### src/rtl/toggle_event_decoder.sv
// Toggle-encoded event decoder: synchroniser, optional glitch filter (TOGGLE_DEC_FILTER_EN),
// event pulse/counter and an inter-event gap FIFO drained over valid/ready.
module toggle_event_decoder #(
    parameter int FILTER_CYCLES = 2,
    parameter int CNT_W         = 8,
    parameter int GAP_W         = 8,
    parameter int DEPTH         = 4
) (
    input  logic             clk,
    input  logic             reset,
    input  logic             data,
    output logic             data_out,
    output logic             level,
    output logic [CNT_W-1:0] evt_count,
    output logic             gap_valid,
    output logic [GAP_W-1:0] gap_data,
    input  logic             gap_ready,
    output logic             overflow
);
    localparam int AW = $clog2(DEPTH);
    localparam logic [GAP_W-1:0] GAP_MAX = '1;

    generate
        if (FILTER_CYCLES < 1 || DEPTH < 2 || (DEPTH & (DEPTH - 1)) != 0) begin : g_bad_param
            $error("toggle_event_decoder: FILTER_CYCLES must be >= 1 and DEPTH a power of 2 >= 2");
        end
    endgenerate

    logic s1, s2;
    logic accept;

`ifdef TOGGLE_DEC_FILTER_EN
    typedef enum logic {IDLE, QUAL} state_t;
    localparam int QW = (FILTER_CYCLES > 1) ? $clog2(FILTER_CYCLES + 1) : 1;
    // Count value at which one more differing sample completes qualification.
    localparam logic [QW-1:0] QUAL_LAST = QW'(FILTER_CYCLES - 1);

    state_t        state, state_next;
    logic [QW-1:0] qual_cnt, qual_next;

    always_ff @(posedge clk) begin
        if (!reset) begin
            state    <= IDLE;
            qual_cnt <= '0;
        end else begin
            state    <= state_next;
            qual_cnt <= qual_next;
        end
    end

    always_comb begin
        state_next = state;
        qual_next  = qual_cnt;
        accept     = 1'b0;
        case (state)
            IDLE: begin
                if (s2 != level) begin
                    if (qual_cnt == QUAL_LAST) begin
                        accept = 1'b1;
                    end else begin
                        state_next = QUAL;
                        qual_next  = qual_cnt + 1'b1;
                    end
                end
            end
            QUAL: begin
                if (s2 == level) begin
                    state_next = IDLE;
                    qual_next  = '0;
                end else if (qual_cnt == QUAL_LAST) begin
                    accept     = 1'b1;
                    state_next = IDLE;
                    qual_next  = '0;
                end else begin
                    qual_next = qual_cnt + 1'b1;
                end
            end
            default: begin
                state_next = IDLE;
                qual_next  = '0;
            end
        endcase
    end
`else
    assign accept = (s2 != level);
`endif

    // Gap FIFO: pointers carry an extra MSB so full and empty are distinguishable.
    logic [GAP_W-1:0] mem [DEPTH];
    logic [AW:0]      wr_ptr, rd_ptr;
    logic [GAP_W-1:0] g, gap_inc;
    logic             full, empty, push, pop;

    assign empty   = (wr_ptr == rd_ptr);
    assign full    = (wr_ptr[AW] != rd_ptr[AW]) && (wr_ptr[AW-1:0] == rd_ptr[AW-1:0]);
    assign pop     = !empty && gap_ready;
    assign push    = accept && (!full || pop);
    assign gap_inc = (g == GAP_MAX) ? g : g + 1'b1;

    assign gap_valid = !empty;
    assign gap_data  = mem[rd_ptr[AW-1:0]];

    always_ff @(posedge clk) begin
        if (!reset) begin
            s1        <= 1'b0;
            s2        <= 1'b0;
            level     <= 1'b0;
            data_out  <= 1'b0;
            evt_count <= '0;
            g         <= '0;
            overflow  <= 1'b0;
            wr_ptr    <= '0;
            rd_ptr    <= '0;
        end else begin
            s1       <= data;
            s2       <= s1;
            data_out <= accept;
            if (pop) rd_ptr <= rd_ptr + 1'b1;
            if (push) wr_ptr <= wr_ptr + 1'b1;
            if (accept) begin
                level     <= s2;
                evt_count <= evt_count + 1'b1;
                g         <= '0;
                if (!push) overflow <= 1'b1;
            end else begin
                g <= gap_inc;
            end
        end
    end

    always_ff @(posedge clk) begin
        if (reset && push) mem[wr_ptr[AW-1:0]] <= gap_inc;
    end
endmodule

### config.mk
export PLATFORM = ihp-sg13g2
export DESIGN_NAME = toggle_event_decoder
export DESIGN_NICKNAME = d
export VERILOG_FILES = /design/src/rtl/toggle_event_decoder.sv
export SDC_FILE = /design/constraint.sdc
export NUM_CORES = 1
export LEC_CHECK = 0
export ABC_AREA = 1
export BUFFER_PORTS_ARGS = -buffer_cell sg13g2_buf_2
export CORE_AREA = 22 22 155 158
export CTS_CLUSTER_DIAMETER = 30
export DETAILED_ROUTE_END_ITERATION = 6
export DIE_AREA = 0 0 177 180
export HOLD_SLACK_MARGIN = 0.03
export RECOVER_POWER = 25
export SLEW_MARGIN = 10
export SYNTH_ARGS = -nofsm -noshare
export SYNTH_HDL_FRONTEND = slang
export SYNTH_SLANG_ARGS = --single-unit
### constraint.sdc
create_clock -name clk -period 2.5 [get_ports clk]
set_clock_uncertainty 0.15 [all_clocks]
set_input_delay 0.25 -clock clk [delete_from_list [all_inputs] [get_ports clk]]
set_output_delay 0.25 -clock clk [all_outputs]
set_load 0.02 [all_outputs]
**Word-level counts from Yosys, hierarchy flattened**

Memory sizes are Yosys's and may differ from the RTL's. A register that Yosys moved wholly into a read port is not among the register bits.
Cells that the tools add are included.

- Register bits after elaboration: 27
- Memory bits (writable): 32
- Input bits: 4
- Output and inout port bits: 20
- Word-level logic and storage cells: 35
- Memories: 1

- Add/subtract/negate cells: 4
- Eq/ne operators: 5
- Mux-type cells: 5
- Bitwise operators: 2
- Reductions and logical operators: 9

Memories:

| name | depth | bits a word | read ports | clocked after Yosys merged registers in | write ports | RTL line | source |
|---|---|---|---|---|---|---|---|
| mem | 4 | 8 | 1 | 1 | 1 | 89 | `logic [GAP_W-1:0] mem [DEPTH];` |

Operators by type and width:

| cell | number |
|---|---|
| $add A8 B1 Y8 const B | 2 |
| $eq A8 B8 Y1 const B | 1 |
| $mux W8 | 1 |
| $add A3 B1 Y3 const B | 2 |
| $logic_and A1 B1 Y1 | 4 |
| $mux W2 | 2 |
| $eq A3 B3 Y1 | 1 |
| $eq A2 B2 Y1 | 1 |
| $logic_not A1 Y1 | 2 |
| $mux W1 | 2 |
| $ne A1 B1 Y1 | 2 |
| $not A1 Y1 | 2 |
| $reduce_and A2 Y1 | 1 |
| $reduce_or A2 Y1 | 1 |
| $logic_or A1 B1 Y1 | 1 |

**Depth between registers and ports, before layout**

Gate-level depths: netlist of the first run.

- Word-level depth: 8
- Gate-level depth with buffers: 9
- Gate-level depth less buffers: 8

**Worst setup path before layout of the first run**

OpenSTA, ideal clock, no wires.

- Kind: flip-flop to flip-flop
- Start point: register level
- End point: memory mem[2][6]
- Setup time: 0.119 ns
- Data arrival time: 1.122 ns
- Required time: 2.231 ns
- Setup slack: 1.109 ns
- Stages on the path, launching flop included: 6
- Path buffers: 0
- Clock period less this slack: 1.391 ns
- Cells stage by stage: dfrbpq_1 -> xor2_1 -> nand2_2 -> nor3_2 -> nand3_1 -> nand2_1

- Cells in the longest elaborated chain, start to end: 5

Ends and longest elaborated chain:

| item | RTL line | source |
|---|---|---|
| from (decl) | 13 | `output logic level,` |
| from (signal assigned) | 107 | `level <= 1'b0;` |
| from (signal assigned) | 121 | `level <= s2;` |
| $ne A1 B1 Y1 | 85 | `assign accept = (s2 != level);` |
| $logic_and A1 B1 Y1 | 97 | `assign push = accept && (!full \|\| pop);` |
| $logic_and A1 B1 Y1 | 132 | `if (reset && push) mem[wr_ptr[AW-1:0]] <= gap_inc;` |
| $mux W1 | 132 |  |
| $mux W1 (implied by the code) | 132 |  |
| to (decl) | 89 |  |

No other way between the ends.

==> metrics.md, run 1 <==
| Metric | Value |
|---|---|
| CP Cell Sequence | `inv_1, buf_1, buf_1, nand2_1, a22oi_1, buf_2` |
| Startpoint types | `register` |
| Maximum VDD drop | `roughly 5.5 mV` |
| Final min period | `1670 ps` |
| Worst-Skew Late Latency | `330 ps` |
| Global-route usage over all layers | `under 10%` |
| Internal power | `around 2 mW` |
| Main combinational cell family by area after synthesis | `simple AND/OR/NAND/NOR gates` |
| Root buf cell | `buf_4` |
| Cell count after synthesis | `329` |
| FF/Latch Area | `0.00299 sq mm` |
| Fill cells | `1152` |
| Final worst-path cycle share | `approximately two thirds` |
| Clock Power Share | `31.4%` |
| Max_slew headroom | `89.0%` |
| Utilization after layout | `36.0%` |
| IO Count | `24` |
| Total power | `between 2 and 2.5 mW` |
| Fmax | `0.599 GHz` |
| Final antenna-violating net count | `0` |
| Most common library cell in the layout ignoring fill and taps | `nand2_1` |
| Cts bufs inserted | `17` |
| Clock Path Buffers | `2` |
| Vias per cell | `5.08` |
| Die Width | `177 um` |
| P&R area growth vs syn | `21.4%` |
| # DRC | `0` |
| Critical Path AT | `1270 ps` |
| Initial antenna violation count | `0` |
| Sequential fraction of the synthesis area | `57.5%` |
| CP max stage delay | `200 ps` |
| Drt wl/cell | `19.3 um` |
| HP Class | `register to register` |
| Area after DPL | `slightly below 0.006 sq mm` |
| Total gr overflow | `0` |
| CTS tree | `done` |
| Synthesized area | `0.00520 sq mm` |
| Compound-Gate Fraction of Synth Area | `roughly 8.6%` |
| Max-cap viol count | `0` |
| Slew Viols, Final | `0` |
| Tap Cells | `0` |
| P per Cell Area | `383 mW/mm^2` |
| Synth cell types | `20` |
| H-tree Lvls | `4` |
| Die Y | `between 150 and 200 um` |
| # hold bufs at CTS | `3` |
| Final hold vios | `0` |
| Simple-gate portion of the synthesized area | `25.8%` |
| Slew of the pin with the lowest slew margin | `roughly 280 ps` |
| First-pass GRT wire length | `14.0 mm` |
| RSZ-0062 raised after global routing | `false` |
| Critical Path RT | `2100 ps` |
| Status | `finished with violations` |
| Post-cts sizing count | `0` |
| Vias in the first global route | `around 2300` |
| Ys Warns | `1` |
| Routed wire length | `8.50 mm` |
| Number of post-CTS setup repair buffers | `0` |
| Initial DRC count | `90` |
| Mean post-synth cell area | `15.8 sq um` |
| Crit path kind | `register to output port` |
| Nets@finish | `444` |
| Max-fanout violation count | `1` |
| Synth Register Bits | `61` |
| Clk sinks | `61` |
| # diodes | `0` |
| Commonest non-fill, non-tap cells in the layout | `nand2_1, dfrbpq_1, tiehi` |
| Sw Share | `18.0%` |
| Design area | `~0.0063 sq mm` |
| Crit-path slowest cell | `buf_1` |
| Mux cell area share after synthesis | `0%` |
| Logic pwr share | `between 8 and 9%` |
| Net Switching | `435 uW` |
| XOR/XNOR share of the synthesized area | `3.63%` |
| GPL Wtd Cong | `roughly 0.49` |
| Worst-path clk slew | `about 30 ps` |
| Static leakage | `720 nW` |
| Multi-input gate area | `0.00197 sq mm` |
| Violated checks | `fanout limit` |
| Largest net degree at the start of global routing | `17` |
| Flop pwr share | `60.0%` |
| Share of cells above drive strength 1 | `8.16%` |
| Cell row count | `35` |
| Final HPWL DP | `approximately 6.6 mm` |
| Worst Path Max Fanout | `8` |
| Core area | `0.0175 sq mm` |
| Initial Utilization | `between 20 and 30%` |
| Pre-Repair DR Iteration Count | `4` |
| Die area | `0.0319 sq mm` |
| Worst Setup End Kind | `output port` |
| Number of I/O port buffers | `23` |
| Setup Viol. Count Final | `0` |
| Cell mode on critical path | `buf_1` |
| Setup TNS | `0 ps` |
| Vias | `2242` |
layer usage:
layer	vias up	global-route usage, %	wire length [um]
Metal1	1262	-	-
Metal2	963	9.28	4600
Metal3	17	6.48	3770
Metal4	0	0	122
Metal5	-	0	0
area by class of cell:
| cell class | count | share of cell area, % |
|---|---|---|
| timing repair buffer | 40 | 5.35 |
| sequential | 61 | 47.3 |
| inverter | 26 | 2.59 |
| clock inverter | 3 | 0.259 |
| clock buffer | 17 | 6.21 |
| tie | 61 | 7.01 |
| multi-input combinational | 233 | 31.2 |
critical path: cells and delay by family (launching register included):
family / cells / cell delay [ps]
AOI/OAI and AO/OA: 1 / 120
buffers and inverters: 4 / 560
DFF: 1 / 180
and+or+nand+nor: 1 / 80
Yosys cell counts (all sizes together):
master    n  area [sq um]
nand3    12           109
nand2b    6          54.4
o21ai     5          45.4
tiehi     1          7.26
a221oi    1          14.5
xnor2     8           116
nor3      9           111
buf       8          65.3
xor2      5          72.6
nor2     18           131
dfrbpq   61          2990
nand2   126           918
nor2b     2          18.1
a22oi     8          86.8
a21oi    33           299
inv      26           163
flip-flops by register name, indices dropped and copies added (netlist names), named ones only:
name,cells
s1,1
mem,32
wr_ptr,3
g,8
level,1
s2,1
rd_ptr,3
overflow,1
evt_count,8
data_out,1
cells by family after synthesis:
logic type             count (synthesis)
AO/OA/AOI/OAI                         47
XOR/XNOR                              13
buffers and inverters                 34
flip-flops                            61
other                                  1
AND/OR/NAND/NOR                      173
metrics by stage:
stage	cells	setup WS (ps)	hold slack, ps
3_5_place_dp	418	1000	102
2_1_floorplan	389	1110	91.2
5_1_grt	441	698	130
4_1_cts	441	808	112
6_report	441	830	108
3_3_place_gp	418	1070	95.1
final timing paths:
kind	startpoint	end	slack [ps]	cells past startpoint
worst max register to register	g[0]	mem[0][2]	1000	8
worst min register to register	s1	s2	110	2
worst max-delay path	register	gap_data[5]	830	6
worst min-delay path	s1	s2	110	2
power groups by stage:
stage	combinational, mW	sequential, mW	clock (mW)
after CTS	0.214	1.45	0.777
after detailed placement	0.210	1.46	0
after global placement	0.207	1.46	0
final	0.209	1.45	0.758
after floorplan	0.144	1.45	0
after global routing	0.239	1.45	0.819
(Power assumes the default switching activity.)
==> run 2, diff against run 1 <==
clock period = 1.7 ns   (was 2.5 ns; I/O delays follow)
==> run 2 against run 1 <==
The flow still finishes with violations (fanout limit). Global-route usage up 0.27 points. Worst hold slack got worse by 2.6 ps. Sequential cell count did not move. Register-to-register slack worse by 740 ps. Die area unchanged. Clock power up 48%. First-iteration DRC count up 10%. Critical path depth fell by 1. Final cell count rose by 0.68%. Via count grew 2.8%.
==> metrics.md, run 2 (synthesis results as in run 1) <==
| Metric | Value |
|---|---|
| Crit path kind | `register to output port` |
| Metal3 Resource Use GR | `6.60% (+0.12 points)` |
| DP Worst Slack | `184 ps (-820 ps)` |
| Max-cap viol count | `0 (unchanged)` |
| IO Count | `24 (unchanged)` |
| Violated checks | `fanout limit` |
| Net Switching | `644 uW (+48%)` |
| # diodes | `0 (unchanged)` |
| Total power | `3.56 mW (+47%)` |
| Global-route usage over all layers | `4.14% (+0.27 points)` |
| # DRC | `0 (unchanged)` |
| Max FFs per register | `32 (unchanged)` |
| Logic pwr share | `8.6% (about the same)` |
| Routed wire length | `8.95 mm (+5.3%)` |
| Die area | `0.0319 sq mm (unchanged)` |
| Clk sinks | `61 (unchanged)` |
| Max_slew headroom | `86.2% (-2.8 points)` |
| Final min period | `1570 ps` |
| Final Non-Filler Cells | `444 (+0.68%)` |
| Nets@finish | `447 (+0.68%)` |
| Share of cells above drive strength 1 | `9.91% (+1.7 points)` |
| Final HPWL DP | `6.89 mm (+4.2%)` |
| H-tree Lvls | `4 (unchanged)` |
| Clock Path Buffers | `2 (unchanged)` |
| Initial DRC count | `99 (+10%)` |
| Sw Share | `18.1% (+0.066 points)` |
| Cell row count | `35 (unchanged)` |
| Number of I/O port buffers | `23 (unchanged)` |
| CTS tree | `done` |
| Initial antenna violation count | `0 (unchanged)` |
| Metal4 usage | `0% (unchanged)` |
| Max-fanout violation count | `1 (unchanged)` |
| Design area | `0.00638 sq mm (+1.0%)` |
| Pre-Repair DR Iteration Count | `6 (+2)` |
| Vias | `2305 (+2.8%)` |
| Worst Path Max Fanout | `8 (unchanged)` |
| Busiest grt layer | `Metal2` |
| Setup TNS | `0 ps (unchanged)` |
| Most common library cell in the layout ignoring fill and taps | `nand2_1` |
| Commonest non-fill, non-tap cells in the layout | `nand2_1, dfrbpq_1, tiehi` |
| Total gr overflow | `0 (unchanged)` |
| Area after DPL | `0.00591 sq mm (+0.59%)` |
| RSZ-0062 raised after global routing | `false` |
| Clock Power Share | `31.4% (about the same)` |
| Critical Path AT | `1250 ps (-20 ps)` |
| Die Width | `177 um (unchanged)` |
| Flop pwr share | `60.1% (about the same)` |
| Vias in the first global route | `2338 (+0.91%)` |
| Core area | `0.0175 sq mm (unchanged)` |
| Die Y | `180 um (unchanged)` |
| Setup Viol. Count Final | `0 (unchanged)` |
| Worst Setup End Kind | `output port` |
| Hold_ws | `106 ps (-2.64 ps)` |
| Status | `finished with violations` |
| Internal power | `2.91 mW (+47%)` |
| Drt wl/cell | `20.2 um (+4.6%)` |
| GPL Wtd Cong | `0.495 (+0.90%)` |
| First-pass GRT wire length | `14.8 mm (+6.2%)` |
| Worst-Skew Late Latency | `330 ps (about the same)` |
| P&R area growth vs syn | `22.6%` |
| Fmax | `0.637 GHz` |
| Startpoint types | `register` |
| Final antenna-violating net count | `0 (unchanged)` |
| HP Class | `register to register` |
| Tap Cells | `0 (unchanged)` |
| Setup ws final | `131 ps (-699 ps)` |
| Critical Path RT | `1380 ps (-720 ps)` |
| Metal2 Use GR | `10.4% (+1.1 points)` |
| Vias per cell | `5.19 (+2.1%)` |
| Utilization after layout | `36.4% (+0.37 points)` |
| Static leakage | `715 nW (-0.79%)` |
| Root buf cell | `buf_4` |
| P per Cell Area | `558 mW/mm^2 (+46%)` |
| Final hold vios | `0 (unchanged)` |
| Final worst-path cycle share | `slightly above 90%` |
| Slew Viols, Final | `0 (unchanged)` |
| Cts bufs inserted | `17 (unchanged)` |
| Initial Utilization | `29.7% (unchanged)` |
| Maximum VDD drop | `10.2 mV (+86%)` |
| Worst-path clk slew | `30 ps (about the same)` |
| Placed instance count | `420 (+0.48%)` |
| Largest net degree at the start of global routing | `17 (unchanged)` |
| Slew of the pin with the lowest slew margin | `345 ps (+69.0 ps)` |
## run 2: final cells by class
cell class / count / area (sq um)
Fill cell: 1167 / 11100
Sequential cell: 61 / 2990
Multi-Input combinational cell: 233 / 1980
Tie cell: 61 / 443
Clock buffer: 17 / 392
Timing Repair Buffer: 43 / 390
Inverter: 26 / 165
Clock inverter: 3 / 16.3
## run 2: what timing repair did
| item | CTS | global route |
|---|---|---|
| setup buffers | 0 | 0 |
| hold buffers | 4 | 0 |
| setup endpoints to repair | 0 | 31 |
| endpoints found under the hold margin | 11 | 0 |
| resized for setup | 0 | 5 |
## run 2: routing by layer
layer | wire [um] | vias to the layer above | part of all wire [%]
Metal1 | - | 1266 | -
Metal2 | 5040 | 1015 | 56
Metal3 | 3820 | 24 | 43
Metal4 | 90 | 0 | 1.0
Metal5 | 0 | - | 0
## run 2: final timing paths
| check | startpoint | slack, ps | cells past startpoint | endpoint |
|---|---|---|---|---|
| worst min-delay path | s1 | 110 | 2 | s2 |
| worst max register to register | level | 260 | 6 | mem[1][1] |
| worst max-delay path | register | 130 | 5 | gap_data[5] |
| worst min register to register | s1 | 110 | 2 | s2 |
## run 2: power groups by stage
stage	clock network [mW]	logic, mW	registers (mW)
CTS	1.15	0.310	2.14
global route	1.22	0.347	2.14
floorplan	0	0.211	2.14
finish	1.12	0.305	2.14
detailed placement	0	0.302	2.16
global placement	0	0.298	2.15
## run 2: worst max-delay path, stage by stage (launching register included)
cell      delay (ps)
dfrbpq_1         250
buf_1            150
buf_1            180
a21oi_1          100
a22oi_1          110
buf_2            130
